`config.mk`:
```
export PLATFORM = ihp-sg13g2
export DESIGN_NAME = multicycle_sequencer
export DESIGN_NICKNAME = d
export VERILOG_FILES = /design/src/rtl/multicycle_sequencer_pkg.sv /design/src/rtl/multicycle_sequencer.sv
export SDC_FILE = /design/constraint.sdc
export NUM_CORES = 1
export LEC_CHECK = 0
export BUFFER_PORTS_ARGS = -buffer_cell sg13g2_buf_2
export CAP_MARGIN = 20
export CORE_MARGIN = 20
export CORE_UTILIZATION = 50
export DETAILED_ROUTE_END_ITERATION = 6
export PLACE_DENSITY = 0.85
export SETUP_SLACK_MARGIN = 0.3
export SLEW_MARGIN = 5
export SYNTH_ARGS = -nofsm -noshare
export SYNTH_HDL_FRONTEND = slang
export SYNTH_SLANG_ARGS = --single-unit
```
`constraint.sdc`:
```
create_clock -name clk -period 3.7 [get_ports clk]
set_input_delay 0.74 -clock clk [delete_from_list [all_inputs] [get_ports clk]]
set_output_delay 0.74 -clock clk [all_outputs]
set_load 0.05 [all_outputs]
```
`src/rtl/multicycle_sequencer_pkg.sv`:
```
// Shared state encoding and RISC-V base opcode constants for the multi-cycle sequencer.
package multicycle_sequencer_pkg;

  typedef enum logic [2:0] {
    SEQ_IDLE   = 3'd0,
    SEQ_FETCH  = 3'd1,
    SEQ_DECODE = 3'd2,
    SEQ_EXEC   = 3'd3,
    SEQ_MEM    = 3'd4,
    SEQ_WB     = 3'd5,
    SEQ_HALT   = 3'd6
  } seq_state_e;

  localparam logic [6:0] OPCODE_LUI     = 7'h37;
  localparam logic [6:0] OPCODE_AUIPC   = 7'h17;
  localparam logic [6:0] OPCODE_JAL     = 7'h6F;
  localparam logic [6:0] OPCODE_JALR    = 7'h67;
  localparam logic [6:0] OPCODE_BRANCH  = 7'h63;
  localparam logic [6:0] OPCODE_LOAD    = 7'h03;
  localparam logic [6:0] OPCODE_STORE   = 7'h23;
  localparam logic [6:0] OPCODE_ARITH_I = 7'h13;
  localparam logic [6:0] OPCODE_ARITH_R = 7'h33;

  // Anything outside the nine supported opcodes traps the core into HALT.
  function automatic logic is_legal_op(input logic [6:0] op_f);
    logic legal;
    case (op_f)
      OPCODE_LUI, OPCODE_AUIPC, OPCODE_JAL, OPCODE_JALR, OPCODE_BRANCH,
      OPCODE_LOAD, OPCODE_STORE, OPCODE_ARITH_I, OPCODE_ARITH_R: legal = 1'b1;
      default: legal = 1'b0;
    endcase
    return legal;
  endfunction

endpackage

```
`src/rtl/multicycle_sequencer.sv`:
```
// Multi-cycle instruction sequencer: walks each instruction through FETCH..WB over
// one shared memory port and produces the phase-qualified datapath enables.
module multicycle_sequencer
  import multicycle_sequencer_pkg::*;
#(
  parameter int INSTRET_W = 32
) (
  input  logic                 clk,
  input  logic                 rst,
  input  logic                 run,
  input  logic [6:0]           op,
  input  logic                 mem_read,
  input  logic                 mem_write,
  input  logic                 reg_write,
  input  logic                 can_branch,
  input  logic                 should_jump,
  input  logic                 mem_ready,
  output logic                 mem_req,
  output logic                 mem_we,
  output logic                 mem_is_fetch,
  output logic                 ir_load,
  output logic                 mdr_load,
  output logic                 rf_write,
  output logic                 pc_write,
  output logic                 busy,
  output logic                 halted,
  output logic [2:0]           state,
  output logic [INSTRET_W-1:0] instret
);

  seq_state_e           state_q, state_d;
  logic [INSTRET_W-1:0] instret_q;
  logic                 retire;

  always_ff @(posedge clk or posedge rst) begin
    if (rst) begin
      state_q   <= SEQ_IDLE;
      instret_q <= '0;
    end else begin
      state_q <= state_d;
      if (retire) begin
        instret_q <= instret_q + INSTRET_W'(1);
      end
    end
  end

  always_comb begin
    state_d      = state_q;
    retire       = 1'b0;
    mem_req      = 1'b0;
    mem_we       = 1'b0;
    mem_is_fetch = 1'b0;
    ir_load      = 1'b0;
    mdr_load     = 1'b0;
    rf_write     = 1'b0;
    halted       = 1'b0;

    case (state_q)
      SEQ_IDLE: begin
        if (run) state_d = SEQ_FETCH;
      end
      SEQ_FETCH: begin
        mem_req      = 1'b1;
        mem_is_fetch = 1'b1;
        if (mem_ready) begin
          ir_load = 1'b1;
          state_d = SEQ_DECODE;
        end
      end
      SEQ_DECODE: begin
        state_d = is_legal_op(op) ? SEQ_EXEC : SEQ_HALT;
      end
      SEQ_EXEC: begin
        // Branch wins over reg_write; a conditional branch never writes the RF.
        if (mem_read || mem_write) state_d = SEQ_MEM;
        else if (can_branch)       retire  = 1'b1;
        else if (reg_write)        state_d = SEQ_WB;
        else                       retire  = 1'b1;
      end
      SEQ_MEM: begin
        mem_req = 1'b1;
        mem_we  = mem_write;
        if (mem_ready) begin
          if (mem_write) begin
            retire = 1'b1;
          end else begin
            mdr_load = 1'b1;
            state_d  = SEQ_WB;
          end
        end
      end
      SEQ_WB: begin
        rf_write = 1'b1;
        retire   = 1'b1;
      end
      SEQ_HALT: begin
        halted = 1'b1;
      end
      default: state_d = SEQ_IDLE;
    endcase

    // run is only consulted here and in IDLE, so dropping it mid-instruction is harmless.
    if (retire) state_d = run ? SEQ_FETCH : SEQ_IDLE;
  end

  assign pc_write = retire;
  assign busy     = (state_q != SEQ_IDLE) && (state_q != SEQ_HALT);
  assign state    = state_q;
  assign instret  = instret_q;

  logic unused_ok;
  assign unused_ok = should_jump;

endmodule

```
`ihp-sg13g2_excerpts/config.mk`:
```
# Some lines of ihp-sg13g2/config.mk
# The design's config.mk overrides what is set with ?=.
export DONT_USE_CELLS += \
sg13g2_lgcp_1 \
sg13g2_sighold \
sg13g2_slgcp_1 \
sg13g2_dfrbp_2
export IO_PLACER_V ?= Metal2
export IO_PLACER_H ?= Metal3
export CORE_MARGIN ?= 17.5
export PLACE_DENSITY ?= 0.65
export MIN_ROUTING_LAYER    ?= Metal2
export MAX_ROUTING_LAYER    ?= Metal5
```
`ihp-sg13g2_excerpts/tech.lef`:
```
# Some lines of ihp-sg13g2/lef/sg13g2_tech.lef
LAYER Metal1
  TYPE ROUTING ;
  DIRECTION HORIZONTAL ;
  PITCH 0.42 ;
  WIDTH 0.16 ;
END Metal1
LAYER Metal2
  TYPE ROUTING ;
  DIRECTION VERTICAL ;
  PITCH 0.48 ;
  WIDTH 0.20 ;
END Metal2
LAYER Metal3
  TYPE ROUTING ;
  DIRECTION HORIZONTAL ;
  PITCH 0.42 ;
  WIDTH 0.20 ;
END Metal3
LAYER Metal4
  TYPE ROUTING ;
  DIRECTION VERTICAL ;
  PITCH 0.48 ;
  WIDTH 0.20 ;
END Metal4
LAYER Metal5
  TYPE ROUTING ;
  DIRECTION HORIZONTAL ;
  PITCH 0.42 ;
  WIDTH 0.20 ;
END Metal5
# Some lines of ihp-sg13g2/lef/sg13g2_stdcell.lef
SITE CoreSite
  CLASS CORE ;
  SIZE 0.48 BY 3.78 ;
END CoreSite
```
`ihp-sg13g2_excerpts/setRC.tcl`:
```
# Some lines of ihp-sg13g2/setRC.tcl
# Resistance in kohm and capacitance in pF, per um of wire. Final timing uses extracted values instead.
set_layer_rc -layer Metal2 -resistance 2.53519E-03 -capacitance 1.69121E-04
set_layer_rc -layer Metal3 -resistance 1.54329E-03 -capacitance 1.82832E-04
set_layer_rc -layer Metal4 -resistance 6.31424E-04 -capacitance 1.66454E-04
set_layer_rc -layer Metal5 -resistance 6.84051E-04 -capacitance 8.57431E-05
set_wire_rc -signal -resistance 2.07259E-03 -capacitance 1.73072E-04
set_wire_rc -clock -resistance 2.48603E-03 -capacitance 1.44812E-04
```
`ihp-sg13g2_excerpts/cells.lib`:
```
/* Parts of the Liberty data used for synthesis and timing (excerpt, values as in the source).
   Cells: for some kinds of gate, the type with the most total area after synthesis of the first
   run. It also covers part of the worst setup path after synthesis of the first run. Some of that
   path's arcs have their delay table, with only the index points near the path's slews and loads.
   Other cells, attributes and tables are omitted. */
/* ihp-sg13g2/lib/sg13g2_stdcell_typ_1p20V_25C.lib */
library (sg13g2_stdcell_typ_1p20V_25C) {
  delay_model : table_lookup;
  capacitive_load_unit (1,pf);
  leakage_power_unit : "1pW";
  time_unit : "1ns";
  voltage_unit : "1V";
  nom_temperature : 25;
  nom_voltage : 1.2;
  operating_conditions (sg13g2_stdcell_typ_1p20V_25C) {
    process : 1;
    temperature : 25;
    voltage : 1.2;
  }
  lu_table_template (TIMING_DELAY_7x7ds1) {
    variable_1 : input_net_transition;
    variable_2 : total_output_net_capacitance;
  }
  cell (sg13g2_and2_1) {
    area : 9.072;
    pin (X) {
      direction : "output";
      function : "(A*B)";
      timing () {
        related_pin : "B";
        timing_sense : positive_unate;
        timing_type : combinational;
        cell_rise (TIMING_DELAY_7x7ds1) {
          index_1 ("0.6408, 1.263");
          index_2 ("0.039, 0.0648");
          values ( \
            "0.319144, 0.390797", \
            "0.388548, 0.460117" \
          );
        }
      }
    }
    pin (A) {
      direction : "input";
      capacitance : 0.00254256;
    }
    pin (B) {
      direction : "input";
      capacitance : 0.00253612;
    }
  }
  cell (sg13g2_buf_8) {
    area : 23.5872;
    cell_leakage_power : 692.69;
    pin (X) {
      direction : "output";
      function : "A";
    }
    pin (A) {
      direction : "input";
      capacitance : 0.00856578;
    }
  }
  cell (sg13g2_dfrbpq_1) {
    area : 48.9888;
    cell_leakage_power : 510.516;
    pin (Q) {
      direction : "output";
      function : "IQ";
      timing () {
        related_pin : "CLK";
        timing_sense : non_unate;
        timing_type : rising_edge;
        cell_rise (TIMING_DELAY_7x7ds1) {
          index_1 ("0.0186, 0.0966");
          index_2 ("0.0648, 0.108, 0.18");
          values ( \
            "0.336742, 0.456284, 0.655461", \
            "0.374646, 0.494267, 0.693571" \
          );
        }
      }
    }
    pin (CLK) {
      direction : "input";
      capacitance : 0.00276968;
    }
    pin (D) {
      direction : "input";
      capacitance : 0.00141962;
    }
    pin (RESET_B) {
      direction : "input";
      capacitance : 0.00508666;
    }
    ff (IQ,IQN) {
      clear : "RESET_B'";
      clocked_on : "CLK";
      next_state : "D";
    }
  }
  cell (sg13g2_inv_1) {
    area : 5.4432;
    pin (Y) {
      direction : "output";
      function : "!(A)";
      timing () {
        related_pin : "A";
        timing_sense : negative_unate;
        timing_type : combinational;
        cell_fall (TIMING_DELAY_7x7ds1) {
          index_1 ("0.174, 0.3294, 0.6408");
          index_2 ("0.001, 0.0234");
          values ( \
            "0.0504068, 0.151895", \
            "0.0639681, 0.20284", \
            "0.0825663, 0.278092" \
          );
        }
      }
    }
    pin (A) {
      direction : "input";
      capacitance : 0.00286745;
    }
  }
  cell (sg13g2_nand4_1) {
    area : 10.8864;
    cell_leakage_power : 91.5718;
    pin (Y) {
      direction : "output";
      function : "!(A*B*C*D)";
    }
    pin (A) {
      direction : "input";
      capacitance : 0.00287103;
    }
    pin (B) {
      direction : "input";
      capacitance : 0.00301034;
    }
    pin (C) {
      direction : "input";
      capacitance : 0.00302907;
    }
    pin (D) {
      direction : "input";
      capacitance : 0.00299934;
    }
  }
  cell (sg13g2_nor3_1) {
    area : 9.072;
    pin (Y) {
      direction : "output";
      function : "!(A+B+C)";
      timing () {
        related_pin : "B";
        timing_sense : negative_unate;
        timing_type : combinational;
        cell_rise (TIMING_DELAY_7x7ds1) {
          index_1 ("0.0186, 0.0966, 0.174");
          index_2 ("0.039, 0.0648, 0.108");
          values ( \
            "0.406929, 0.632144, 1.00944", \
            "0.436026, 0.66196, 1.03993", \
            "0.462346, 0.688677, 1.06671" \
          );
        }
      }
    }
    pin (A) {
      direction : "input";
      capacitance : 0.00301098;
    }
    pin (B) {
      direction : "input";
      capacitance : 0.00302226;
    }
    pin (C) {
      direction : "input";
      capacitance : 0.00289876;
    }
  }
  cell (sg13g2_xnor2_1) {
    area : 14.5152;
    cell_leakage_power : 194.767;
    pin (Y) {
      direction : "output";
      function : "!(A^B)";
    }
    pin (A) {
      direction : "input";
      capacitance : 0.00562179;
    }
    pin (B) {
      direction : "input";
      capacitance : 0.00508831;
    }
  }
}
```
# Word level (Yosys, flattened, before mapping)
# Index checks and enable logic that the tools add are counted.
[classes]
addsub = 1
n_mul = 0
n_div = 0
n_lt_le_gt_ge = 0
n_eq_ne = 23
shifts = 0
mux = 29
bitwise = 0
n_reduce_logical = 8
[ops]
columns = ["cell", "n"]
rows = [
  ["$add 32x1->32 const B", 1],
  ["$mux 3", 9],
  ["$eq 7x6->1 const B", 3],
  ["$eq 7x7->1 const B", 3],
  ["$mux 1", 18],
  ["$pmux 3 s6", 1],
  ["$ne 3x3->1 const B", 5],
  ["$eq 7x5->1 const B", 2],
  ["$eq 3x3->1 const B", 3],
  ["$reduce_or 9->1", 1],
  ["$ne 4x4->1 const B", 2],
  ["$eq 7x2->1 const B", 1],
  ["$reduce_and 7->1", 1],
  ["$eq 3x2->1 const B", 2],
  ["$reduce_or 2->1", 2],
  ["$eq 3x1->1 const B", 1],
  ["$logic_not 3->1", 1],
  ["$pmux 1 s3", 1],
  ["$reduce_bool 3->1", 1],
  ["$ne 2x1->1 const B", 1],
  ["$logic_and 1x1->1", 1],
  ["$logic_or 1x1->1", 1],
]
[totals]
regBits = 35
latch_bits = 0
ramBits = 0
romBits = 0
n_memories = 0

# Logic depth before layout (Yosys ltp)
# Gate-level depths: netlist of the first run.
[depth]
word_depth = 7
ltp_mapped = 7
ltp_nobuf = 5

# Worst setup path after synthesis of the first run
# No wires, ideal clock.
[synth_path]
path_type = "reg2out"
startpoint = "reg state_q[0], in the netlist state[0]"
endpoint = "out ir_load"
t_arrival_ns = 1.422
required_ns = 2.960
slack_ns = 1.538
path_stages_with_launch = 4
path_cell_list = "dfrbpq_1 > inv_1 > nor3_1 > and2_1"
[synth_via]
elab_chain_len = 2
[synth_rtl]
columns = ["item", "line", "rtl"]
rows = [
  ["start, declared", "multicycle_sequencer.sv:31", "seq_state_e state_q, state_d;"],
  ["start signal, assigned", "multicycle_sequencer.sv:40", "state_q <= state_d;"],
  ["$eq 3x1->1", "multicycle_sequencer.sv:58", "case (state_q)"],
  ["$mux 1", "multicycle_sequencer.sv:58", ""],
  ["end, declared", "multicycle_sequencer.sv:21", "output logic ir_load,"],
]
# No other way between the ends.

# Worst setup path after layout of the first run
[layout_path]
startpoint = "in mem_write"
endpoint = "out pc_write"
[layout_via]
elab_chain_len = 3
elab_cells_between_ends = 5
[layout_rtl]
columns = ["item", "line", "rtl"]
rows = [
  ["start, declared", "multicycle_sequencer.sv:13", "input logic mem_write,"],
  ["$mux 1 / $logic_or 1x1->1 (equally long branches)", "multicycle_sequencer.sv:84, multicycle_sequencer.sv:75", ""],
  ["$mux 1, on equally long branches", "multicycle_sequencer.sv:83, multicycle_sequencer.sv:75", ""],
  ["$pmux 1 s3 (*)", "multicycle_sequencer.sv:58", ""],
  ["end, declared", "multicycle_sequencer.sv:24", "output logic pc_write,"],
]
# Every way passes the cells marked *; elsewhere a longest branch is shown, timed or not.

# The excerpt's cells in the synthesized netlist of the first run
[synth_cell_usage]
columns = ["cell", "n", "area_um2"]
rows = [
  ["dfrbpq_1", 35, 1714.6],
  ["xnor2_1", 26, 377.4],
  ["nand4_1", 16, 174.2],
  ["buf_8", 3, 70.8],
  ["nor3_1", 7, 63.5],
  ["inv_1", 9, 49.0],
  ["and2_1", 3, 27.2],
  ["types not in the excerpt (20)", 72, 716.7],
  ["total", 171, 3193.3],
]

# Cell delays on the worst setup path before layout of the first run
# No wires, ideal clock.
[synth_path_start]
path_type = "reg2out"
launch_clk_at_ns = 0.0000
[synth_path_arcs]
columns = ["cell", "pins", "edges", "input_slew_ns", "fanout", "output_load_pF", "arc_delay_ns", "out_arrival_ns"]
rows = [
  ["dfrbpq_1", "CLK->Q", "rise->rise", 0.0000, 7, 0.0680, 0.3365, 0.3365],
  ["inv_1", "A->Y", "rise->fall", 0.2818, 5, 0.0145, 0.1367, 0.4732],
  ["nor3_1", "B->Y", "fall->rise", 0.0998, 3, 0.0557, 0.5836, 1.0568],
  ["and2_1", "B->X", "rise->rise", 0.7154, 2, 0.0527, 0.3655, 1.4223],
]
[synth_capture]
t_arrival_ns = 1.4223
required_ns = 2.9600
slack_ns = 1.5377

==> results.py, run 1 <==
metrics = {
    "critical_path": {
        "critPathKind": "in -> out",
        "crit_chain": "buf_2 > or2_1 > or4_1 > nand2_1 > buf_2",
        "setup.worst_path.end_class": "output port",
        "cp_slowest_cell": "or4_1",
        "start_kind": "input port",
        "crit_path_frequent_cell": "buf_2",
        "r2r_slack_ns": 2.05,
        "worst_path_largest_cell_delay_ns": 0.26,
        "reg2reg_from": "instret[4]",
        "timing.rr.end": "instret[22]",
        "cp.required_ns": 2.96,
        "rr_worst_depth": 7,
        "critPathArrivalTime_ns": 1.50,
        "crit_fanout": 5,
    },
    "timing": {
        "drv_fanout": 0,
        "skew_ns": 0.00240,
        "setup_violations": 0,
        "tightestPinTransition_ns": 0.360,
        "slew_violations": 0,
        "post-route-period-util": 0.604,
        "slew_headroom": 0.856,
        "final_hold_viol_count": 0,
        "fin_crit_ns": 2.24,
        "setup_tns_ns": 0,
        "max_freq_mhz": 447,
        "whs_ns": 0.291,
        "grt_setup_unrepaired": "no",
    },
    "cts": {
        "holdBufCountCts": 0,
        "clockBufferDepth": 2,
        "cts.sinks": 35,
        "root_buffer": "buf_4",
        "clkLatencyLatePin_ns": 0.22,
        "cts.clk_slew.worst_paths_ns": 0.04,
        "ctsResizeCount": 0,
        "post-cts-setup-buffer-count": 0,
        "h-tree-depth": 3,
        "cts_tree": "built",
        "cts_buffers": 9,
    },
    "pwr": {
        "p_leak_nw": 155,
        "p_per_area_mw_per_mm2": 287,
        "ir_drop_mv": 1.77,
    },
    "logic_synthesis": {
        "synth_top_area_share": 0.537,
        "synth_fp_nets": 187,
        "synth-seq-cells": 35,
        "ys_warn_count": 1,
        "avgSynthCellArea_sq_um": 18.7,
        "synth_ff_type": "dfrbpq_1",
        "synthCells": 171,
        "syn_area_sq_mm": 0.00319,
        "yosysSeqAreaShare": 0.537,
        "yosys.cell_types.count": 27,
        "yosys.cell_count.top_type": "dfrbpq_1",
        "yosys.area.top_type": "dfrbpq_1",
        "ys_top_cells_by_area": "dfrbpq_1 54%, xnor2_1 12%, nand4_1 5.5%",
        "synth_common_cells": "35 x dfrbpq_1, 26 x xnor2_1, 16 x nand4_1",
    },
    "floorplan": {
        "initial_utilization": 0.530,
        "die_y_microns": 120,
        "tapCellCount": 0,
        "num_rows": 20,
        "fp.dieArea_sq_mm": 0.0144,
        "die_w_microns": 120,
        "coreArea_sq_mm": 0.00602,
        "io_pins": 60,
    },
    "cells_and_area": {
        "nNetsFinal": 261,
        "antennaDiodeCount": 0,
        "drive_gt1_frac": 0.278,
        "areaGrowthSynthToFinish_pct": 20.7,
        "stdcell_count": 248,
    },
    "routing": {
        "dr.pass1.iters": 4,
        "ant_nets": 0,
        "drc": 0,
        "routed-via-count": 1397,
        "drt-total-wl_mm": 6.06,
        "drt-vias-per-instance": 5.63,
        "wire_per_inst_microns": 24.4,
        "drtIter0Drc": 70,
    },
    "hold_path": {
        "holdPathEnd": "instret[19]",
        "hp-start": "instret[19]",
        "holdPathStages": 1,
        "hold_class": "reg -> reg",
    },
    "placement": {
        "dp_hpwl_mm": 4.94,
        "io_buffers": 58,
        "numPlacedInstances": 234,
        "gp_congestion": 0.538,
    },
    "global_route": {
        "antenna_found_initial": 0,
        "grt_most_used_layer": "Metal2",
        "grt_max_degree": 9,
        "grt_use_total": 0.0600,
        "grt_pass1_vias": 1390,
        "grtUsagemetal2": 0.168,
        "metal4_usage": 0,
        "grt_pass1_wl_mm": 9.37,
        "grt_overflow_total": 0,
        "metal3_usage": 0.0832,
    },
    "outcome": {
        "outcome": "complete, no violations",
    },
    "job": {
        "cap_violations": 0,
    },
}
critical path: cells and delay by family:
family	cells	cell delay (ns)
buffers and inverters	2	0.25
and+or+nand+nor	3	0.50
registers in the layout, summed over array words and instances, names as in the netlist:
signal,flops
state,3
instret,32
metal layers:
metal	part of all wire	up-vias	routed length, microns
Metal1	-	772	-
Metal2	0.60	608	3660
Metal3	0.39	17	2350
Metal4	0.0078	0	47
Metal5	0	-	0
per-stage QoR:
step | area (sq um) | power (W) | utilization | setup WS (ns)
6_report | 3860 | 0.00111 | 0.640 | 1.46
3_5_place_dp | 3700 | 0.000939 | 0.614 | 1.46
3_3_place_gp | 3700 | 0.000934 | 0.614 | 1.46
5_1_grt | 3860 | 0.00116 | 0.640 | 1.42
2_1_floorplan | 3190 | 0.000849 | - | 1.54
4_1_cts | 3860 | 0.00112 | 0.640 | 1.46
power by group:
group	internal, W	switching, W
logic	0.0000940	0.000216
registers	0.000578	0.0000421
clock network	0.0000929	0.0000825
total	0.000764	0.000341
cell families after synthesis:
group | after synthesis | share of synthesized area
buffers and inverters | 15 | 0.0472
DFF | 35 | 0.537
and+or+nand+nor | 75 | 0.227
xor gates and xnor gates | 32 | 0.145
AOI/OAI and AO/OA | 14 | 0.0437
area by class of cell:
type | count | area, sq um
Inverter | 9 | 49.0
Fill cell | 316 | 2170
Sequential cell | 35 | 1710
Clock buffer | 9 | 131
Timing Repair Buffer | 69 | 606
Clock inverter | 5 | 27.2
Multi-Input combinational cell | 121 | 1330
layout by cell type (no fill, tap or decap):
master / n
buf_2: 58
dfrbpq_1: 35
xnor2_1: 26
nand4_1: 16
inv_1: 14
nand2_1: 11
buf_1: 11
nand3_1: 10
buf_4: 9
nor3_1: 7
nor2_1: 7
a21oi_1: 6
xor2_1: 6
nand2b_1: 5
nor2b_1: 4
o21ai_1: 4
and2_1: 3
a21o_1: 3
and4_1: 3
nor4_1: 2
or2_1: 2
and3_1: 2
a22oi_1: 1
or4_1: 1
and4_2: 1
nor3_2: 1
worst max path at each step:
stage                         start  slack, ns       end  cells after the start
after global routing      mem_write       1.42  pc_write                      5
after detailed placement  mem_write       1.46  pc_write                      5
after global placement    mem_write       1.46  pc_write                      5
final                     mem_write       1.46  pc_write                      5
after floorplan            state[0]       1.54   ir_load                      3
after CTS                 mem_write       1.46  pc_write                      5
Note: power is estimated with default switching activity, not from simulation.
==> run 2, diff against run 1 <==
--- a/config.mk
+++ b/config.mk
@@ -5,12 +5,13 @@
 export SDC_FILE = /design/constraint.sdc
 export NUM_CORES = 1
 export LEC_CHECK = 0
+export ABC_AREA = 1
 export BUFFER_PORTS_ARGS = -buffer_cell sg13g2_buf_2
 export CAP_MARGIN = 20
 export CORE_MARGIN = 20
-export CORE_UTILIZATION = 50
+export CORE_UTILIZATION = 46
 export DETAILED_ROUTE_END_ITERATION = 6
-export PLACE_DENSITY = 0.85
+export PLACE_DENSITY = 0.83
 export SETUP_SLACK_MARGIN = 0.3
 export SLEW_MARGIN = 5
 export SYNTH_ARGS = -nofsm -noshare
==> constraint.sdc (replaced) <==
create_clock -name clk -period 1.9 [get_ports clk]
set_input_delay 0.38 -clock clk [delete_from_list [all_inputs] [get_ports clk]]
set_output_delay 0.38 -clock clk [all_outputs]
set_load 0.05 [all_outputs]
==> run 2 against run 1 <==
Effect of this change:
- first-iteration DRC count is 60% lower
- non-clock buffer count is 11 higher
- clock skew hardly changed
- critical path type is now reg -> out
- largest cell class unchanged
==> results.py, run 2 <==
metrics = {
    "outcome": {
        "outcome": "complete, no violations",
    },
    "floorplan": {
        "tapCellCount": 0,
        "fp.dieArea_sq_mm": 0.0149,
        "coreArea_sq_mm": 0.00648,
        "io_pins": 60,
        "num_rows": 21,
        "die_w_microns": 122,
        "die_y_microns": 122,
        "initial_utilization": 0.478,
    },
    "routing": {
        "drc": 0,
        "routed-via-count": 1436,
        "drtIter0Drc": 28,
        "wire_per_inst_microns": 20.9,
        "ant_nets": 0,
        "drt-vias-per-instance": 5.07,
        "dr.pass1.iters": 4,
        "drt-total-wl_mm": 5.92,
    },
    "logic_synthesis": {
        "synth-seq-cells": 35,
        "ys_top_cells_by_area": "dfrbpq_1 55%, nand2_1 5.6%, xnor2_1 5.2%",
        "synth.area.mux_share": 0,
        "synthXorXnorAreaFrac": 0.0843,
        "yosys.cell_count.top_type": "dfrbpq_1",
        "synth_fp_nets": 206,
        "yosys.area_share.simple": 0.254,
        "synth_ff_type": "dfrbpq_1",
        "synth_compound_area_frac": 0.0626,
        "synth_common_cells": "35 x dfrbpq_1, 25 x inv_1, 24 x nand2_1",
        "synth_comb_area_leader": "simple AND/OR/NAND/NOR gates",
        "yosys.area.top_type": "dfrbpq_1",
        "avgSynthCellArea_sq_um": 16.3,
        "yosysSeqAreaShare": 0.553,
        "synth_top_area_share": 0.553,
        "ys_warn_count": 1,
        "yosys.cell_types.count": 21,
        "synthCells": 190,
        "syn_area_sq_mm": 0.00310,
    },
    "cells_and_area": {
        "stdcell_count": 283,
        "areaGrowthSynthToFinish_pct": 28.9,
        "final_cell_mix": "60 x buf_2, 30 x inv_1, 29 x dfrbpq_1, 24 x nand2_1, 21 x nor2_1",
        "largest_reg_flops": 32,
        "nNetsFinal": 296,
        "layout_commonest_cell": "buf_2",
        "drive_gt1_frac": 0.332,
        "stdcell_area_sq_mm": 0.00400,
        "antennaDiodeCount": 0,
        "n_fill_cell": 357,
    },
    "cts": {
        "clockBufferDepth": 2,
        "cts_buffers": 9,
        "cts.sinks": 35,
        "cts.clk_slew.worst_paths_ns": 0.04,
        "h-tree-depth": 3,
        "clkLatencyLatePin_ns": 0.22,
        "root_buffer": "buf_4",
        "cts_tree": "built",
        "holdBufCountCts": 0,
    },
    "critical_path": {
        "crit_fanout": 6,
        "critPathArrivalTime_ns": 1.11,
        "setup.worst_path.end_class": "output port",
        "startpoint": "state[0]",
        "cp.required_ns": 1.52,
        "reg2reg_from": "instret[5]",
        "start_kind": "register",
        "critPathKind": "reg -> out",
    },
    "placement": {
        "dp_hpwl_mm": 4.69,
        "placed_cell_area_sq_mm": 0.00370,
        "gp_congestion": 0.509,
        "numPlacedInstances": 256,
        "io_buffers": 58,
    },
    "timing": {
        "skew_ns": 0.00285,
        "post-route-period-util": 0.783,
        "grt_setup_unrepaired": "no",
        "max_freq_mhz": 672,
        "whs_ns": 0.295,
        "setup_violations": 0,
        "setup_tns_ns": 0,
        "slew_headroom": 0.915,
        "final_hold_viol_count": 0,
        "tightestPinTransition_ns": 0.213,
        "slew_violations": 0,
        "fin_crit_ns": 1.49,
        "drv_fanout": 0,
    },
    "hold_path": {
        "hold_class": "reg -> reg",
        "hp-start": "instret[28]",
    },
    "pwr": {
        "p_sw_frac": 0.309,
        "seq_power_share": 0.544,
        "ir_drop_mv": 23.0,
        "p_int_w": 0.00149,
        "p_switching_w": 0.000668,
        "combPwrFrac": 0.294,
        "clock_power_share": 0.162,
        "p_per_area_mw_per_mm2": 541,
        "p_leak_nw": 174,
    },
    "global_route": {
        "grt_max_degree": 9,
        "grt_pass1_wl_mm": 8.95,
        "antenna_found_initial": 0,
        "grt_use_total": 0.0563,
        "grt_pass1_vias": 1448,
        "grt_overflow_total": 0,
    },
    "job": {
        "cap_violations": 0,
    },
}
==> run 2: changes by cell type in the layout (fill, tap and decap cells not counted), sizes merged, moves of 8 or more <==
| cell | before | now |
|---|---|---|
| nand2 | 11 | 31 |
| xnor2 | 26 | 11 |
| nor2 | 7 | 25 |
| a21oi | 6 | 14 |
| buf | 78 | 89 |
| nand4 | 16 | 2 |
| inv | 14 | 30 |
==> run 2: final cells by class <==
class	count	area (sq um)	area share
Clock inverter	5	27.2	0.00681
Inverter	25	136	0.0341
Timing Repair Buffer	80	728	0.182
Multi-Input combinational cell	129	1250	0.312
Sequential cell	35	1730	0.432
Clock buffer	9	131	0.0327
==> run 2: metrics by stage <==
| stage | total power [W] | utilization | setup slack, ns |
|---|---|---|---|
| 6_report | 0.00216 | 0.617 | 0.412 |
| 5_1_grt | 0.00225 | 0.617 | 0.299 |
| 4_1_cts | 0.00214 | 0.600 | 0.283 |
| 3_5_place_dp | 0.00179 | 0.571 | 0.210 |
| 3_3_place_gp | 0.00178 | 0.571 | 0.251 |
| 2_1_floorplan | 0.00160 | - | 0.299 |
==> run 2: final timing paths <==
check	cells after the start	end	slack (ns)
max in group asynchronous	4	instret[13]	0.98
setup / recovery	7	pc_write	0.41
hold reg to reg	1	instret[28]	0.30
min in group asynchronous	2	instret[30]	0.47
hold / removal	1	instret[28]	0.30
setup reg to reg	11	instret[31]	0.43
==> run 2: metal layers <==
metal | up-vias | routed length (microns) | GRT usage
Metal1 | 816 | - | -
Metal2 | 605 | 3540 | 0.150
Metal3 | 15 | 2340 | 0.0832
Metal4 | 0 | 49 | 0
Metal5 | - | 0 | 0
==> run 2: power by group through the flow <==
stage                     Sequential [W]  Clock, W  Combinational [W]
after global placement           0.00117         0           0.000603
final                            0.00118  0.000350           0.000635
after detailed placement         0.00118         0           0.000609
after global routing             0.00118  0.000383           0.000686
after floorplan                  0.00130         0           0.000298
after CTS                        0.00116  0.000358           0.000619
==> run 2: critical path: stages (launching register included) <==
cell and delay (ns):
dfrbpq_2 0.23, nand2_1 0.08, nor2_2 0.08, nand3_1 0.08, nand3_1 0.09, buf_2 0.12
buf_2 0.12, buf_8 0.10
==> run 2: cell families after synthesis <==
| group | count (synthesis) |
|---|---|
| xor+xnor | 18 |
| flops | 35 |
| simple gates | 90 |
| compound gates | 21 |
| buf+inv | 26 |
==> run 2: timing repair <==
action                                  4_1_cts  5_1_grt
pin swaps                                     1        5
resized for setup                             3        9
endpoints found under the hold margin         0        0
setup buffers                                 2       11
endpoints found under the setup margin        2        5
==> run 3, diff against run 2 <==
--- a/config.mk
+++ b/config.mk
@@ -9,9 +9,9 @@
 export BUFFER_PORTS_ARGS = -buffer_cell sg13g2_buf_2
 export CAP_MARGIN = 20
 export CORE_MARGIN = 20
-export CORE_UTILIZATION = 46
+export CORE_UTILIZATION = 50
 export DETAILED_ROUTE_END_ITERATION = 6
-export PLACE_DENSITY = 0.83
+export PLACE_DENSITY = 0.85
 export SETUP_SLACK_MARGIN = 0.3
 export SLEW_MARGIN = 5
 export SYNTH_ARGS = -nofsm -noshare
==> constraint.sdc (replaced) <==
create_clock -name clk -period 1.4 [get_ports clk]
set_input_delay 0.28 -clock clk [delete_from_list [all_inputs] [get_ports clk]]
set_output_delay 0.28 -clock clk [all_outputs]
set_load 0.05 [all_outputs]
==> run 3 against run 2 <==
Effect of this change:
- the run now ends with setup timing unresolved
- hold slack got worse by 0.019 ns
- register-to-register slack got worse by 0.49 ns
- via count rose by 26%
- final cell count rose by 18%
- clock power rose by 43%
- worst setup slack got worse by 0.47 ns
- global-route usage rose by 1.3 points
- count of clock-buffer cells in the layout rose by 1
- design area rose by 22%
==> results.py, run 3 (synthesis gave the netlist of run 2 again) <==
metrics = {
    "cells_and_area": {
        "final_cell_mix": "59 x buf_2, 52 x buf_1, 24 x inv_1, 22 x dfrbpq_2, 19 x nand2_2",
        "largest_reg_flops": 32,
        "nNetsFinal": 345,
        "layout_commonest_cell": "buf_2",
        "areaGrowthSynthToFinish_pct": 57.8,
        "antennaDiodeCount": 0,
        "stdcell_area_sq_mm": 0.00489,
        "final_util": 0.827,
        "stdcell_count": 333,
        "drive_gt1_frac": 0.502,
    },
    "routing": {
        "ant_nets": 0,
        "drt-metal2-wl_mm": 4.55,
        "routed-via-count": 1811,
        "drtIter0Drc": 113,
        "dr_wl_metal4_microns": 610,
        "wl_metal3_mm": 2.95,
        "drc": 0,
        "dr.pass1.iters": 4,
        "wire_per_inst_microns": 24.4,
        "drt-total-wl_mm": 8.11,
        "drt-vias-per-instance": 5.44,
    },
    "floorplan": {
        "coreArea_sq_mm": 0.00591,
        "fp.dieArea_sq_mm": 0.0141,
        "initial_utilization": 0.524,
        "tapCellCount": 0,
        "die_w_microns": 119,
        "io_pins": 60,
        "num_rows": 20,
        "die_y_microns": 119,
    },
    "critical_path": {
        "cp.required_ns": 1.51,
        "r2r_slack_ns": -0.06,
        "timing.rr.end": "instret[25]",
        "worst_path_largest_cell_delay_ns": 0.21,
        "crit_fanout": 3,
        "crit_chain": "nand2_1 > nor2_2 > nand2_1 > nor3_2 > nand3_1 > buf_1 > buf_1 > buf_1 > buf_1 > buf_1 > buf_2 > inv_2 > a21oi_2 > nor2_2",
        "rr_worst_depth": 14,
        "start_kind": "register",
        "cp_slowest_cell": "dfrbpq_2",
        "reg2reg_from": "instret[16]",
        "critPathKind": "reg -> reg",
        "setup.worst_path.end_class": "register",
        "critPathArrivalTime_ns": 1.56,
        "crit_path_frequent_cell": "buf_1",
    },
    "job": {
        "cap_violations": 0,
    },
    "hold_path": {
        "hp-start": "run",
        "hold_class": "in -> reg",
        "holdPathStages": 3,
        "holdPathEnd": "state[0]",
    },
    "global_route": {
        "grt_pass1_wl_mm": 10.6,
        "grt_use_total": 0.0690,
        "grt_pass1_vias": 1648,
        "grt_overflow_total": 0,
        "grt_max_degree": 9,
        "antenna_found_initial": 0,
    },
    "placement": {
        "pre_cts_slack_ns": -0.0475,
        "dp_hpwl_mm": 4.79,
        "numPlacedInstances": 261,
        "placed_cell_area_sq_mm": 0.00382,
        "gp_congestion": 0.511,
        "io_buffers": 58,
    },
    "outcome": {
        "violations": "setup timing",
        "outcome": "complete, but fails checks",
    },
    "timing": {
        "slew_headroom": 0.877,
        "max_freq_mhz": 687,
        "setup_violations": 7,
        "drv_fanout": 0,
        "grt_setup_unrepaired": "yes",
        "fin_ws_ns": -0.0554,
        "final_hold_viol_count": 0,
        "post-route-period-util": 1.04,
        "slew_violations": 0,
        "tightestPinTransition_ns": 0.308,
        "skew_ns": 0.0108,
        "fin_crit_ns": 1.46,
    },
    "cts": {
        "cts_buffers": 9,
        "h-tree-depth": 3,
        "clkLatencyLatePin_ns": 0.23,
        "clockBufferDepth": 2,
        "cts.clk_slew.worst_paths_ns": 0.04,
        "root_buffer": "buf_4",
        "cts.sinks": 35,
        "cts_tree": "built",
    },
    "pwr": {
        "fin_total_pwr_w": 0.00352,
        "p_per_area_mw_per_mm2": 720,
        "ir_drop_mv": 7.24,
        "p_leak_nw": 114,
    },
}
==> run 3: changes by cell type in the layout (fill, tap and decap cells not counted), moves of 6 or more <==
cell / change
nand2_1: -12
inv_1: -6
nand2_2: +12
nor2_2: +10
dfrbpq_1: -16
a21oi_2: +7
nor2_1: -10
a21oi_1: -7
dfrbpq_2: +16
buf_8: +14
buf_1: +36
==> run 3: timing repair <==
item                                    4_1_cts  5_1_grt
hold buffers                                  0        0
pin swaps                                     6       16
setup buffers                                39       18
endpoints found under the setup margin       34       43
gates resized for setup                      29       50
endpoints found under the hold margin         0        0
==> run 3: power by group <==
group	switching (W)	internal, W
clock network	0.000245	0.000254
registers	0.0000802	0.00152
logic	0.000775	0.000652
==> run 3: layer usage <==
metal / GRT usage / part of all wire / vias up
Metal5: 0 / 0 / -
Metal1: - / - / 917
Metal3: 0.100 / 0.36 / 99
Metal2: 0.183 / 0.56 / 793
Metal4: 0.00409 / 0.075 / 2
==> run 3: per-stage QoR <==
step / hold slack (ns) / TNS (ns)
final: 0.277 / -0.142
after global routing: 0.281 / -0.974
after CTS: 0.267 / 0
after detailed placement: 0.282 / -0.0718
after global placement: 0.274 / 0
after floorplan: 0.353 / -0.105
==> run 3: final cells by class <==
type	count	area, sq um
Sequential cell	35	1750
Timing Repair Buffer	129	1410
Multi-Input combinational cell	129	1400
Fill cell	205	1020
Inverter	25	158
Clock buffer	10	138
Clock inverter	5	27.2
==> run 3: critical path: cells and delay by family, from the launching register on <==
family                 cells  cell delay, ns
and+or+nand+nor            6            0.55
buffers and inverters      7            0.50
DFF                        1            0.21
AOI/OAI and AO/OA          1            0.06
==> run 3: worst max path at each step <==
stage          slack [ns]          end  depth (start not counted)   startpoint
3_3_place_gp         0.02  instret[31]                         11    mem_write
6_report            -0.06  instret[25]                         14  instret[16]
4_1_cts              0.04     pc_write                          7     state[1]
3_5_place_dp        -0.05  instret[31]                         10    mem_write
5_1_grt             -0.14  instret[25]                         14  instret[11]
2_1_floorplan       -0.06  instret[31]                         11  instret[10]
